File: src/rtl/burst_fetch128.sv
`default_nettype none
// ============================================================================
// Module   : burst_fetch128
// Purpose  : Wishbone read initiator. Fetches one aligned line of BLEN
//            WID-bit beats with an incrementing burst, assembles the beats
//            into one line and signals it with a one-cycle valid pulse.
// Ports    : clk_i, rst_ni       - clock, asynchronous active-low reset
//            req_i, req_adr_i    - line request and any byte address in line
//            req_rdy_o           - idle, request is taken this cycle
//            line_o, line_vld_o  - assembled line (beat 0 in low bits), pulse
//            err_o               - abort pulse (watchdog builds only)
//            cyc_o, stb_o, we_o, cti_o, adr_o, ack_i, dat_i - Wishbone master
// Options  : BURST_FETCH_TIMEOUT_EN - adds an ack watchdog of TMO cycles and
//            the ERR state; otherwise a burst waits for acks indefinitely.
// Revision : 1.0 - initial release
// ============================================================================
module burst_fetch128 #(
    parameter int WID  = 128,
    parameter int BLEN = 4,
    parameter int AWID = 18,
    parameter int TMO  = 64
) (
    input  logic                clk_i,
    input  logic                rst_ni,
    input  logic                req_i,
    input  logic [AWID-1:0]     req_adr_i,
    output logic                req_rdy_o,
    output logic [BLEN*WID-1:0] line_o,
    output logic                line_vld_o,
    output logic                err_o,
    output logic                cyc_o,
    output logic                stb_o,
    output logic                we_o,
    output logic [2:0]          cti_o,
    output logic [AWID-1:0]     adr_o,
    input  logic                ack_i,
    input  logic [WID-1:0]      dat_i
);

    localparam int c_beat_w = $clog2(BLEN);
    localparam int c_byte_w = $clog2(WID / 8);
    localparam int c_off_w  = c_beat_w + c_byte_w;
    localparam logic [AWID-1:0]     c_line_mask = {{(AWID - c_off_w){1'b1}}, {c_off_w{1'b0}}};
    localparam logic [c_beat_w-1:0] c_last_beat = c_beat_w'(BLEN - 1);

`ifdef BURST_FETCH_TIMEOUT_EN
    typedef enum logic [1:0] {
        S_IDLE  = 2'd0,
        S_BURST = 2'd1,
        S_DONE  = 2'd2,
        S_ERR   = 2'd3
    } state_t;
`else
    typedef enum logic [1:0] {
        S_IDLE  = 2'd0,
        S_BURST = 2'd1,
        S_DONE  = 2'd2
    } state_t;
`endif

    state_t                 r_state;
    state_t                 w_state_nxt;
    logic [AWID-1:0]        r_base;
    logic [c_beat_w-1:0]    r_beat;
    logic [BLEN*WID-1:0]    r_line;
    logic                   w_last;
    logic                   w_tmo_hit;

    assign w_last = (r_beat == c_last_beat);

`ifdef BURST_FETCH_TIMEOUT_EN
    localparam int c_tmo_w = (TMO > 2) ? $clog2(TMO) : 1;
    localparam logic [c_tmo_w-1:0] c_tmo_last = c_tmo_w'(TMO - 1);

    logic [c_tmo_w-1:0] r_tmo;

    // Idle cycles since burst entry or the most recent ack. Holding it at
    // zero outside BURST gives the clear-on-entry behaviour for free.
    always_ff @(posedge clk_i or negedge rst_ni) begin
        if (!rst_ni) begin
            r_tmo <= '0;
        end else if (r_state != S_BURST || ack_i) begin
            r_tmo <= '0;
        end else begin
            r_tmo <= r_tmo + 1'b1;
        end
    end

    assign w_tmo_hit = (r_state == S_BURST) && !ack_i && (r_tmo == c_tmo_last);
    assign err_o     = (r_state == S_ERR);
`else
    logic w_unused_tmo;
    assign w_unused_tmo = (TMO > 0);
    assign w_tmo_hit    = 1'b0;
    assign err_o        = 1'b0;
`endif

    // State register
    always_ff @(posedge clk_i or negedge rst_ni) begin
        if (!rst_ni) begin
            r_state <= S_IDLE;
        end else begin
            r_state <= w_state_nxt;
        end
    end

    // Next-state logic
    always_comb begin
        w_state_nxt = r_state;
        case (r_state)
            S_IDLE:  if (req_i) w_state_nxt = S_BURST;
            S_BURST: begin
                if (ack_i && w_last) begin
                    w_state_nxt = S_DONE;
                end else if (w_tmo_hit) begin
`ifdef BURST_FETCH_TIMEOUT_EN
                    w_state_nxt = S_ERR;
`else
                    w_state_nxt = S_BURST;
`endif
                end
            end
            S_DONE:  w_state_nxt = S_IDLE;
            default: w_state_nxt = S_IDLE;
        endcase
    end

    // Line base, beat counter and beat assembly. The beat counter is exactly
    // log2(BLEN) bits wide, so it wraps inside the line and the address can
    // never carry into the line-select bits.
    always_ff @(posedge clk_i or negedge rst_ni) begin
        if (!rst_ni) begin
            r_base <= '0;
            r_beat <= '0;
            r_line <= '0;
        end else if (r_state == S_IDLE && req_i) begin
            r_base <= req_adr_i & c_line_mask;
            r_beat <= '0;
        end else if (r_state == S_BURST && ack_i) begin
            r_line[r_beat*WID +: WID] <= dat_i;
            r_beat                    <= r_beat + 1'b1;
        end
    end

    // Bus and client outputs decode only flops, never a combinational input.
    assign cyc_o      = (r_state == S_BURST);
    assign stb_o      = (r_state == S_BURST);
    assign we_o       = 1'b0;
    assign cti_o      = (r_state != S_BURST) ? 3'b000 :
                        (w_last ? 3'b111 : 3'b010);
    assign adr_o      = r_base | {{(AWID - c_off_w){1'b0}}, r_beat, {c_byte_w{1'b0}}};
    assign req_rdy_o  = (r_state == S_IDLE);
    assign line_vld_o = (r_state == S_DONE);
    assign line_o     = r_line;

endmodule
`default_nettype wire
File: config.mk
export PLATFORM = asap7
export DESIGN_NAME = burst_fetch128
export DESIGN_NICKNAME = d
export VERILOG_FILES = /design/src/rtl/burst_fetch128.sv
export SDC_FILE = /design/constraint.sdc
export NUM_CORES = 1
export LEC_CHECK = 0
export BUFFER_PORTS_ARGS = -buffer_cell BUFx2_ASAP7_75t_R
export CAP_MARGIN = 30
export CELL_PAD_IN_SITES_DETAIL_PLACEMENT = 2
export CELL_PAD_IN_SITES_GLOBAL_PLACEMENT = 2
export CORE_ASPECT_RATIO = 1.4
export CORE_MARGIN = 0.5
export CORE_UTILIZATION = 39
export CORNER = TC
export CTS_BUF_LIST = BUFx4_ASAP7_75t_R
export DETAILED_ROUTE_END_ITERATION = 10
export PLACE_DENSITY = 0.95
export SETUP_SLACK_MARGIN = 2.0
export SYNTH_ARGS = -nofsm -noshare
export SYNTH_HDL_FRONTEND = slang
export SYNTH_SLANG_ARGS = --single-unit
File: constraint.sdc
# times in ps, capacitances in fF
create_clock -name clk_i -period 450 [get_ports clk_i]
set_input_delay 135 -clock clk_i [delete_from_list [all_inputs] [get_ports clk_i]]
set_output_delay 135 -clock clk_i [all_outputs]
set_load 2 [all_outputs]
# Word level (Yosys, flattened, before mapping)
# Cells that the tools add are included.
# totals
regBits	528
output_inout_bits	539
word_cells	31
# classes
addsub	2
n_eq_ne	6
n_shift	2
mux	8
bitwise	2
reduce_logical	7
# ops
op	n
512-bit bitwise mux	1
128-bit by 34-bit variable shift with 512-bit output, first input constant	1
128-bit by 34-bit indexed part select with 512-bit output	1
9-bit negation with 34-bit output	1
18-bit by 6-bit OR with 18-bit output	1
2-bit two-way mux	4
3-bit two-way mux	2
2-bit equality test, second input constant	2
2-bit by 1-bit != test with 1-bit output, second input constant	2
2-bit one-hot mux with 2 select lines	1
2-bit AND reduction	2
1-bit logical AND	3
2-bit by 1-bit adder with 2-bit output, second input constant	1
2-bit by 1-bit equality test with 1-bit output, second input constant	1
2-bit zero test	1
2-bit != test, second input constant	1
2-bit nonzero test	1
1-bit NOT	1

# Depth between registers and ports, before layout
# Gate-level depths: netlist (run 1).
# depth
ltp_word	4
mapped_depth	7
ltp_nobuf	4

# Worst setup path before layout (run 1)
# Ideal clock, no wire load.
# synth_path
kind	in2reg
from	input ack_i
to	register r_line[384] (netlist: line_o[384])
arrival_ps	291.0
required_ps	431.0
slack_ps	140.0
path_stages	6
n_path_buf	2
cell_sequence	INVx1 > OR5x1 > INVx2 > BUFx3 > BUFx3 > AO21x1
# synth_via
elab_chain_cells	2
# synth_rtl
element	line	source
start: declaration	36	input logic ack_i,
1-bit logical AND	139	end else if (r_state == S_BURST && ack_i) begin
2-bit AND reduction (no line)	--	
end signal: indexed assignment	140	r_line[r_beat*WID +: WID] <= dat_i;
end: declaration	65	logic [BLEN*WID-1:0] r_line;
# No other way between the ends.
# A chain may end at the register's enable or synchronous reset.

# Final worst setup path (run 1)
# layout_path
from	register r_beat[0]
to	register r_line[417] (netlist: line_o[417])
# layout_via
elab_chain_cells	3
word_cells_on_any_way	4
classes_between	1 x add/sub; 2 x shift; 1 x mux
# layout_rtl
element	line	source
start: declaration	64	logic [c_beat_w-1:0] r_beat;
start signal: assignment	141	r_beat <= r_beat + 1'b1;
9-bit negation with 34-bit output (*)	140	
128-bit by 34-bit indexed part select with 512-bit output / 128-bit by 34-bit variable shift with 512-bit output (equally long branches)	140	
512-bit bitwise mux (*)	140	
# Every way passes the cells marked *; elsewhere a longest branch is shown, timed or not.

==> reports/results.md, run 1 <==
| Item | This run |
| --- | --- |
| CP Capture Type | register |
| Startpoint-to-endpoint class of the critical path | reg -> reg |
| Worst endpoint data arrival time | 534 ps |
| Routability-driven placement congestion ratio | 0.579 |
| Failing checks | slew limit |
| Total routed wire length on the M2 layer | 3580 microns |
| Critical Path Fanout Max | 128 |
| CP required | 549 ps |
| Maximum achievable frequency | 2.30 GHz |
| Post-synthesis xor/xnor area fraction | 0.0484% |
| Clock sink count | 528 |
| Vert. Die Dim | 35.5 microns |
| CTS clock-pin slew for the worst setup and hold paths | 19 ps |
| Post-detail-place hpwl | 7750 microns |
| Total cell area at the placement stage | 406 sq um |
| Sequential-to-total area share from yosys stat | 60.4% |
| Setup slack of the most critical reg-to-reg path | 15 ps |
| Total inserted antenna cells | 0 |
| Final Worst Setup Slack | 15.0 ps |
| Syn. warnings | 1 |
| Setup skew after layout | 8.23 ps |
| M3 wire length | 6180 microns |
| CTS tree | built |
| Unrepaired setup endpoints after global routing | no |
| Relative slew margins | -15.4% |
| Dominant combinational cell family by area after synthesis | simple AND/OR/NAND/NOR gates |
| Cell type with the highest aggregate area in the netlist | DFFASRHQNx1_ASAP7_75t_R |
| Dpl ws | 44.0 ps |
| WL final | 11,800 microns |
| Compound-gate portion of the synthesized area | 14.0% |
| Cts hold-fix bufs | 0 |
| Effective utilization at floorplan | 39.3% |
| Via count | 26,200 |
| Power per Cell Area | 17,500 mW/mm^2 |
| Largest cells by area after synthesis | DFFASRHQNx1_ASAP7_75t_R (60%), AO21x1_ASAP7_75t_R (14%), NOR2x1_ASAP7_75t_R (10%), INVx1_ASAP7_75t_R (7.0%), AND2x2_ASAP7_75t_R (3.5%) |
| Setup crit start | r_beat[0] |
| Setup Viol. Count Final | 0 |
| M4 Routed Length | 1520 microns |
| Final Cycle Share | 96.7% |
| Cell row count | 127 |
| Detailed-route DRC error count | 0 |
| Number of buffers created by CTS | 88 |
| Launching point of the worst reg2reg path | r_beat[0] |
| Synthesized-area fraction occupied by and/or/nand/nor cells | 14.4% |
| Number of pins with negative max-slew slack in the final report | 37 |
| Vias in the first global route | 25,500 |
| Final cell area excluding filler cells | 420 sq um |
| Insertion delay of the later-clocked pin in the worst-skew pair | 108 ps |
| Seq. cell area | 200 sq um |
| Root Driver | BUFx4_ASAP7_75t_R |
| Worst Max-Slew Pin Slew | 369 ps |
| Unique masters post-synth | 21 |
| Cell count after synthesis | 2,255 |
| Standby leakage power | 256 nW |
| Tightest Hold Check Type | in -> async |
| Net switching share of the total power | 39.4% |
| Part of the total power dissipated in combinational logic | 47.5% |
| Count of fill cells added during filler insertion | 5,488 |
| Chip Width | 25.6 microns |
| Endpoint of the most critical register-to-register path | line_o[417] |
| Number of levels in the clock H-tree | 3 |
| Most common cell after layout, fill and taps aside | BUFx2_ASAP7_75t_R |
| Result of the run | complete, but fails checks |
| Worst IR drop on VDD | 3.24 mV |
| Share of cells above drive strength 1 | 28.9% |
| Count of TritonRoute iterations in the first routing pass | 4 |
| Area of the die | 909 sq um |
| Overall global routing resource usage | 15.2% |
| Most frequent cells in the layout | BUFx2_ASAP7_75t_R (675), DFFASRHQNx1_ASAP7_75t_R (528), TIEHIx1_ASAP7_75t_R (528), INVx1_ASAP7_75t_R (526), AO21x1_ASAP7_75t_R (526) |
| Final-stage net count | 3,636 |
| # Max-Cap Violations | 0 |
| Number of placed cells counting well taps | 3,648 |
| Maximum number of buffers from clock root to sink | 3 |
| Via count normalized by instance count | 6.89 |
| Final-report hold violation count | 0 |
| Type of element launching the critical path | register |
| Sequential share of power | 38.7% |
| Logic depth of the worst register-to-register path | 4 |
| Non-filler cells, final | 3,796 |
| Largest net degree at the start of global routing | 129 |
| Avg Cell Area, Syn | 0.147 sq um |
| Area added between synthesis and finish | 26.7% |
| DRT antenna net count | 0 |
| IO Pins | 689 |
| Clk pwr share | 13.8% |
| Int Pwr | 0.00446 W |
| Area of the multi-input gates | 94.1 sq um |
| Tmin final | 435 ps |
| Aggregate negative setup slack | 0 ps |
| Share of the synthesized area in the top cell type | 60.4% |
| # port buffers | 676 |
| Total global routing overflow | 0 |
| Wire length of the first global-routing pass | 16,800 microns |
| Placeable core region | 843 sq um |
| Crit path capture | line_o[417] |
| Post-synthesis instance area | 331 sq um |
| Initial DRC count | 654 |
| Adder-Cell Fraction of Synth Area | 0% |
| Switching power | 0.00290 W |
| Seq cells post-synth | 528 |
| Average routed wire per standard cell | 3.10 microns |
[critical path: stages, from the launching register on]
cell	delay, ps
DFFASRHQNx1_ASAP7_75t_R	87
OR5x1_ASAP7_75t_R	74
BUFx24_ASAP7_75t_R	45
AND2x2_ASAP7_75t_R	75
AO21x1_ASAP7_75t_R	26
[kinds of logic after synthesis]
| group | count (synthesis) |
|---|---|
| compound gates | 529 |
| xor+xnor | 1 |
| buf+inv | 658 |
| flops | 528 |
| other cells | 2 |
| simple gates | 537 |
[per-stage QoR]
stage / hold slack, ps / total power (W) / utilization (%)
floorplan: 73.7 / 0.00505 / -
global placement: 76.0 / 0.00610 / 48.2
detailed placement: 76.7 / 0.00625 / 48.2
CTS: 27.7 / 0.00735 / 49.8
global route: 9.35 / 0.00758 / 49.8
finish: 24.7 / 0.00737 / 49.8
[layout make-up]
class | instances | area share (%)
clock buffers | 120 | 2.92
multi-input cells | 1067 | 22.4
tie cells | 534 | 5.57
clock inverters | 26 | 0.379
repair buffers | 736 | 13.7
flip-flops and latches | 528 | 47.7
inverters | 531 | 5.56
well taps | 254 | 1.76
[worst min path at each step]
stage | start | end | slack, ps | depth (start not counted)
2_1_floorplan | line_o[100] | line_o[100] | 74 | 2
3_3_place_gp | line_o[137] | line_o[137] | 76 | 2
3_5_place_dp | line_o[316] | line_o[316] | 77 | 2
4_1_cts | rst_ni | line_o[70] | 28 | 1
5_1_grt | rst_ni | line_o[198] | 9 | 1
6_report | rst_ni | line_o[70] | 25 | 1
[sequential cells by signal, summed over array words and instances (netlist names)]
signal   count
r_base      12
r_beat       2
line_o     512
r_state      2
[power by group through the flow]
stage               registers (W)  logic [W]  clock network, W
floorplan                 0.00276    0.00229                 0
global placement          0.00282    0.00328                 0
detailed placement        0.00285    0.00340                 0
CTS                       0.00285    0.00349           0.00102
global route              0.00288    0.00363           0.00107
finish                    0.00285    0.00350           0.00101
[synth_stat cells]
| master | number |
|---|---|
| AND2x2_ASAP7_75t_R | 131 |
| AND3x1_ASAP7_75t_R | 2 |
| AND4x1_ASAP7_75t_R | 1 |
| AND5x2_ASAP7_75t_R | 3 |
| AO21x1_ASAP7_75t_R | 526 |
| BUFx2_ASAP7_75t_R | 41 |
| BUFx3_ASAP7_75t_R | 32 |
| BUFx4f_ASAP7_75t_R | 4 |
| BUFx6f_ASAP7_75t_R | 50 |
| DFFASRHQNx1_ASAP7_75t_R | 528 |
| INVx1_ASAP7_75t_R | 527 |
| INVx2_ASAP7_75t_R | 4 |
| NOR2x1_ASAP7_75t_R | 397 |
| OA21x2_ASAP7_75t_R | 2 |
| OAI21x1_ASAP7_75t_R | 1 |
| OR3x1_ASAP7_75t_R | 1 |
| OR4x1_ASAP7_75t_R | 1 |
| OR5x1_ASAP7_75t_R | 1 |
| TIEHIx1_ASAP7_75t_R | 1 |
| TIELOx1_ASAP7_75t_R | 1 |
| XNOR2x2_ASAP7_75t_R | 1 |
[layer usage]
metal / track usage [%] / part of all wire, % / vias to the layer above
M1: - / - / 8635
M2: 29.9 / 30 / 14900
M4: 6.46 / 13 / 456
M3: 33.7 / 52 / 2141
M5: 4.23 / 4.3 / 2
M6: 0 / 0 / 0
M7: 0 / 0 / -
[timing repair]
action,CTS,global route
setup endpoints to repair,2,3
setup buffers,2,0
resized for setup,0,1
No activity file was read; power rests on OpenSTA's default activity.
==> inputs of run 2 (changes only) <==
Settings changed: CORE_UTILIZATION 39 to 38, CTS_BUF_LIST BUFx4_ASAP7_75t_R to unset, PLACE_DENSITY 0.95 to 0.94.
==> reports/results.md, run 2 (same netlist as run 1, synthesis figures left out) <==
| Item | This run |
| --- | --- |
| Result of the run | finished clean |
| Detailed-route DRC error count | 0 |
| Switching power | 0.00280 W |
| Average routed wire per standard cell | 2.92 microns |
| Relative slew margins | 4.06% |
| Dpl ws | 45.1 ps |
| Clk pwr share | 14.1% |
| Setup slack of the most critical reg-to-reg path | 49 ps |
| Tmin final | 426 ps |
| Number of buffers inserted to repair setup after CTS | 2 |
| Part of the total power dissipated in combinational logic | 47.1% |
| Area of the die | 932 sq um |
| Area added between synthesis and finish | 26.2% |
| Startpoint-to-endpoint class of the critical path | reg -> out |
| Most common cell after layout, fill and taps aside | BUFx2_ASAP7_75t_R |
| Cts hold-fix bufs | 0 |
| Number of levels in the clock H-tree | 1 |
| Cell row count | 129 |
| Via count | 25,000 |
| Worst endpoint data arrival time | 291 ps |
| Worst hold slack | 28.5 ps |
| Type of element launching the critical path | register |
| Count of TritonRoute iterations in the first routing pass | 4 |
| Standby leakage power | 258 nW |
| Root Driver | BUFx8_ASAP7_75t_R |
| Unrepaired setup endpoints after global routing | no |
| Insertion delay of the later-clocked pin in the worst-skew pair | 106 ps |
| # port buffers | 676 |
| Final-report hold violation count | 0 |
| Final Cycle Share | 94.7% |
| Routability-driven placement congestion ratio | 0.580 |
| Vias in the first global route | 24,400 |
| # Max-Cap Violations | 0 |
| CP required | 315 ps |
| Logic depth of the worst register-to-register path | 4 |
| Via count normalized by instance count | 6.75 |
| DRT antenna net count | 0 |
| Endpoint of the most critical register-to-register path | line_o[430] |
| Int Pwr | 0.00451 W |
| Critical Path Fanout Max | 7 |
| Effective utilization at floorplan | 38.2% |
| Net switching share of the total power | 38.4% |
| Total inserted antenna cells | 0 |
| Chip Width | 26.0 microns |
| CP Capture Type | output port |
| Most frequent cells in the layout | BUFx2_ASAP7_75t_R (678), DFFASRHQNx1_ASAP7_75t_R (528), TIEHIx1_ASAP7_75t_R (528), INVx1_ASAP7_75t_R (527), AO21x1_ASAP7_75t_R (526) |
| Worst IR drop on VDD | 4.57 mV |
| Maximum achievable frequency | 2.35 GHz |
| Wire length of the first global-routing pass | 15,800 microns |
| PostCTS Resize Cnt | 0 |
| CTS tree | built |
| Tightest Hold Check Type | in -> async |
| Largest net degree at the start of global routing | 118 |
| Final Worst Setup Slack | 23.7 ps |
| Aggregate negative setup slack | 0 ps |
| Post-detail-place hpwl | 7550 microns |
| Overall global routing resource usage | 13.6% |
| Worst Max-Slew Pin Slew | 307 ps |
| Number of pins with negative max-slew slack in the final report | 0 |
| Initial DRC count | 512 |
| WL final | 10,800 microns |
| Sequential share of power | 38.8% |
| Launching point of the worst reg2reg path | r_beat[0] |
| Maximum number of buffers from clock root to sink | 3 |
| IO Pins | 689 |
| Share of cells above drive strength 1 | 26.9% |
| Number of buffers created by CTS | 28 |
| CTS clock-pin slew for the worst setup and hold paths | 20 ps |
| Max reg flops | 512 |
| Vert. Die Dim | 35.9 microns |
| Total global routing overflow | 0 |
| Clock sink count | 528 |
| Placeable core region | 867 sq um |
| Setup skew after layout | 16.7 ps |
| Power per Cell Area | 17,500 mW/mm^2 |
| Setup Viol. Count Final | 0 |
| Final-stage net count | 3,577 |
-- run 2: changes by cell type in the layout (fill, tap and decap cells not counted), sizes merged --
cell,previous run,this run
BUF,856,781
CKINVDC,0,1
INV,557,537
-- run 2: metrics by stage --
stage	power [W]	cells	instance area [sq um]	utilization (%)
6_report	0.00731	3706	418	48.2
5_1_grt	0.00753	3706	418	48.2
4_1_cts	0.00732	3706	418	48.2
3_5_place_dp	0.00623	3653	405	46.8
3_3_place_gp	0.00609	3653	405	46.8
2_1_floorplan	0.00505	2787	354	-
-- run 2: power by group through the flow --
stage / Sequential (W) / Clock [W] / Combinational (W)
6_report: 0.00284 / 0.00103 / 0.00344
5_1_grt: 0.00287 / 0.00107 / 0.00358
4_1_cts: 0.00284 / 0.00104 / 0.00345
3_5_place_dp: 0.00285 / 0 / 0.00338
3_3_place_gp: 0.00282 / 0 / 0.00327
2_1_floorplan: 0.00276 / 0 / 0.00229
-- run 2: critical path, stage by stage, from the launching register on --
cell and delay, ps:
DFFASRHQNx1_ASAP7_75t_R 79, INVx1_ASAP7_75t_R 48, AND2x2_ASAP7_75t_R 38, BUFx2_ASAP7_75t_R 24
-- run 2: worst max-delay path by stage --
stage	cells past startpoint	slack [ps]	start	endpoint
2_1_floorplan	6	140	ack_i	line_o[384]
3_3_place_gp	7	51	ack_i	line_o[482]
3_5_place_dp	7	45	ack_i	line_o[480]
4_1_cts	3	14	r_state[0]	cyc_o
5_1_grt	3	9	r_state[0]	cyc_o
6_report	3	24	r_state[0]	cyc_o
-- run 2: routing by layer --
layer | global-route usage [%] | wire [microns] | vias to the layer above
M1 | - | - | 8483
M2 | 28.0 | 3470 | 14300
M3 | 30.0 | 5680 | 1861
M4 | 5.06 | 1280 | 371
M5 | 3.07 | 396 | 0
M6 | 0 | 0 | 0
M7 | 0 | 0 | -
-- run 2: final cells by class --
| type | instances | area [sq um] |
|---|---|---|
| Clock buffer | 44 | 11.4 |
| Clock inverter | 7 | 0.816 |
| Fill cell | 5561 | 449 |
| Timing Repair Buffer | 737 | 57.2 |
| Tie cell | 534 | 23.4 |
| Inverter | 531 | 23.3 |
| Tap cell | 258 | 7.52 |
| Multi-Input combinational cell | 1067 | 94.1 |
| Sequential cell | 528 | 200 |
==> inputs of run 3 (changes only) <==
Settings changed: CORE_MARGIN 0.5 to unset.
==> reports/results.md, run 3 (same netlist as run 1, synthesis figures left out) <==
| Item | This run |
| --- | --- |
| Share of cells above drive strength 1 | 26.8% |
| Standby leakage power | 254 nW |
| Number of levels in the clock H-tree | 1 |
| Area added between synthesis and finish | 25.6% |
| Number of pins with negative max-slew slack in the final report | 0 |
| Dpl ws | 47.3 ps |
| Aggregate negative setup slack | 0 ps |
| Cts hold-fix bufs | 0 |
| Critical Path Fanout Max | 7 |
| Effective utilization at floorplan | 38.2% |
| Most common cell after layout, fill and taps aside | BUFx2_ASAP7_75t_R |
| Most frequent cells in the layout | BUFx2_ASAP7_75t_R (677), DFFASRHQNx1_ASAP7_75t_R (528), TIEHIx1_ASAP7_75t_R (528), INVx1_ASAP7_75t_R (527), AO21x1_ASAP7_75t_R (526) |
| CTS clock-pin slew for the worst setup and hold paths | 19 ps |
| M3 wire length | 5700 microns |
| Post-detail-place hpwl | 7870 microns |
| Final Worst Setup Slack | 21.1 ps |
| End-of-flow core utilization | 48.0% |
| Largest net degree at the start of global routing | 74 |
| Result of the run | finished clean |
| Worst Max-Slew Pin Slew | 191 ps |
| Placeable core region | 867 sq um |
| Startpoint-to-endpoint class of the critical path | reg -> out |
| Type of element launching the critical path | register |
| Tightest Hold Check Type | in -> async |
| Insertion delay of the later-clocked pin in the worst-skew pair | 103 ps |
| Total global routing overflow | 0 |
| Count of fill cells added during filler insertion | 5,650 |
| Final-stage net count | 3,569 |
| Setup Viol. Count Final | 0 |
| # port buffers | 676 |
| Unrepaired setup endpoints after global routing | no |
| Initial DRC count | 495 |
| Number of buffers created by CTS | 28 |
| Logic depth of the worst register-to-register path | 5 |
| Average routed wire per standard cell | 2.97 microns |
| Clock sink count | 528 |
| Vias in the first global route | 24,200 |
| Root Driver | BUFx8_ASAP7_75t_R |
| Via count normalized by instance count | 6.70 |
| Wire length of the first global-routing pass | 15,900 microns |
| IO Pins | 689 |
| Power per Cell Area | 17,500 mW/mm^2 |
| Maximum achievable frequency | 2.33 GHz |
| Maximum number of buffers from clock root to sink | 3 |
| Worst endpoint data arrival time | 294 ps |
| Detailed-route DRC error count | 0 |
| Cell row count | 129 |
| Routability-driven placement congestion ratio | 0.573 |
| M4 Routed Length | 1290 microns |
| Count of TritonRoute iterations in the first routing pass | 4 |
| Area of the die | 995 sq um |
| Overall global routing resource usage | 12.9% |
| CTS tree | built |
| WL final | 11,000 microns |
| Via count | 24,800 |
| Setup skew after layout | 11.7 ps |
| CP required | 315 ps |
| # Max-Cap Violations | 0 |
| Tmin final | 429 ps |
| Total routed wire length on the M2 layer | 3490 microns |
| Max reg flops | 512 |
| Final-report hold violation count | 0 |
| CP Capture Type | output port |
| Final Cycle Share | 95.3% |
| Total inserted antenna cells | 0 |
| Chip Width | 27.0 microns |
| Vert. Die Dim | 36.9 microns |
| Relative slew margins | 40.5% |
| DRT antenna net count | 0 |
| Worst IR drop on VDD | 4.11 mV |
-- run 3: power by group --
| part | switching (W) | internal, W |
|---|---|---|
| clock | 0.000511 | 0.000487 |
| combinational | 0.00182 | 0.00162 |
| sequential | 0.000488 | 0.00235 |
| total | 0.00282 | 0.00445 |
-- run 3: critical path, stage by stage, from the launching register on --
cell	delay (ps)
DFFASRHQNx1_ASAP7_75t_R	79
INVx1_ASAP7_75t_R	49
AND2x2_ASAP7_75t_R	38
BUFx2_ASAP7_75t_R	24
-- run 3: per-stage QoR --
step	instance area, sq um	power [W]	cells	hold slack (ps)
6_report	416	0.00727	3697	29.4
5_1_grt	416	0.00750	3697	21.0
4_1_cts	416	0.00729	3694	29.0
3_5_place_dp	404	0.00625	3644	76.1
3_3_place_gp	404	0.00611	3644	75.7
2_1_floorplan	354	0.00505	2787	73.7
-- run 3: path summary, 6_finish.rpt --
check	startpoint	endpoint	slack, ps
min in group clk_i	req_adr_i[17]	r_base[17]	48
worst max-delay path	r_state[0]	stb_o	21
worst min register to register	line_o[210]	line_o[210]	76
max in group asynchronous	rst_ni	line_o[452]	252
worst max register to register	r_state[0]	line_o[49]	91
worst min-delay path	rst_ni	line_o[502]	29
-- run 3: timing repair --
item,CTS,global route
gates resized for setup,0,0
setup buffers,0,3
endpoints found under the setup margin,0,2
-- run 3: cell type report --
class | count | area (sq um) | share of cell area, %
Clock buffer | 37 | 10.1 | 2.43
Clock inverter | 13 | 1.49 | 0.358
Inverter | 531 | 23.3 | 5.60
Multi-Input combinational cell | 1067 | 94.1 | 22.6
Sequential cell | 528 | 200 | 48.1
Tap cell | 258 | 7.52 | 1.81
Tie cell | 534 | 23.4 | 5.62
Timing Repair Buffer | 729 | 55.9 | 13.4
-- run 3: metal layers --
| layer | share of wire [%] | GRT usage, % |
|---|---|---|
| M2 | 32 | 25.5 |
| M3 | 52 | 28.7 |
| M4 | 12 | 5.28 |
| M5 | 4.4 | 3.29 |
| M6 | 0 | 0 |
| M7 | 0 | 0 |
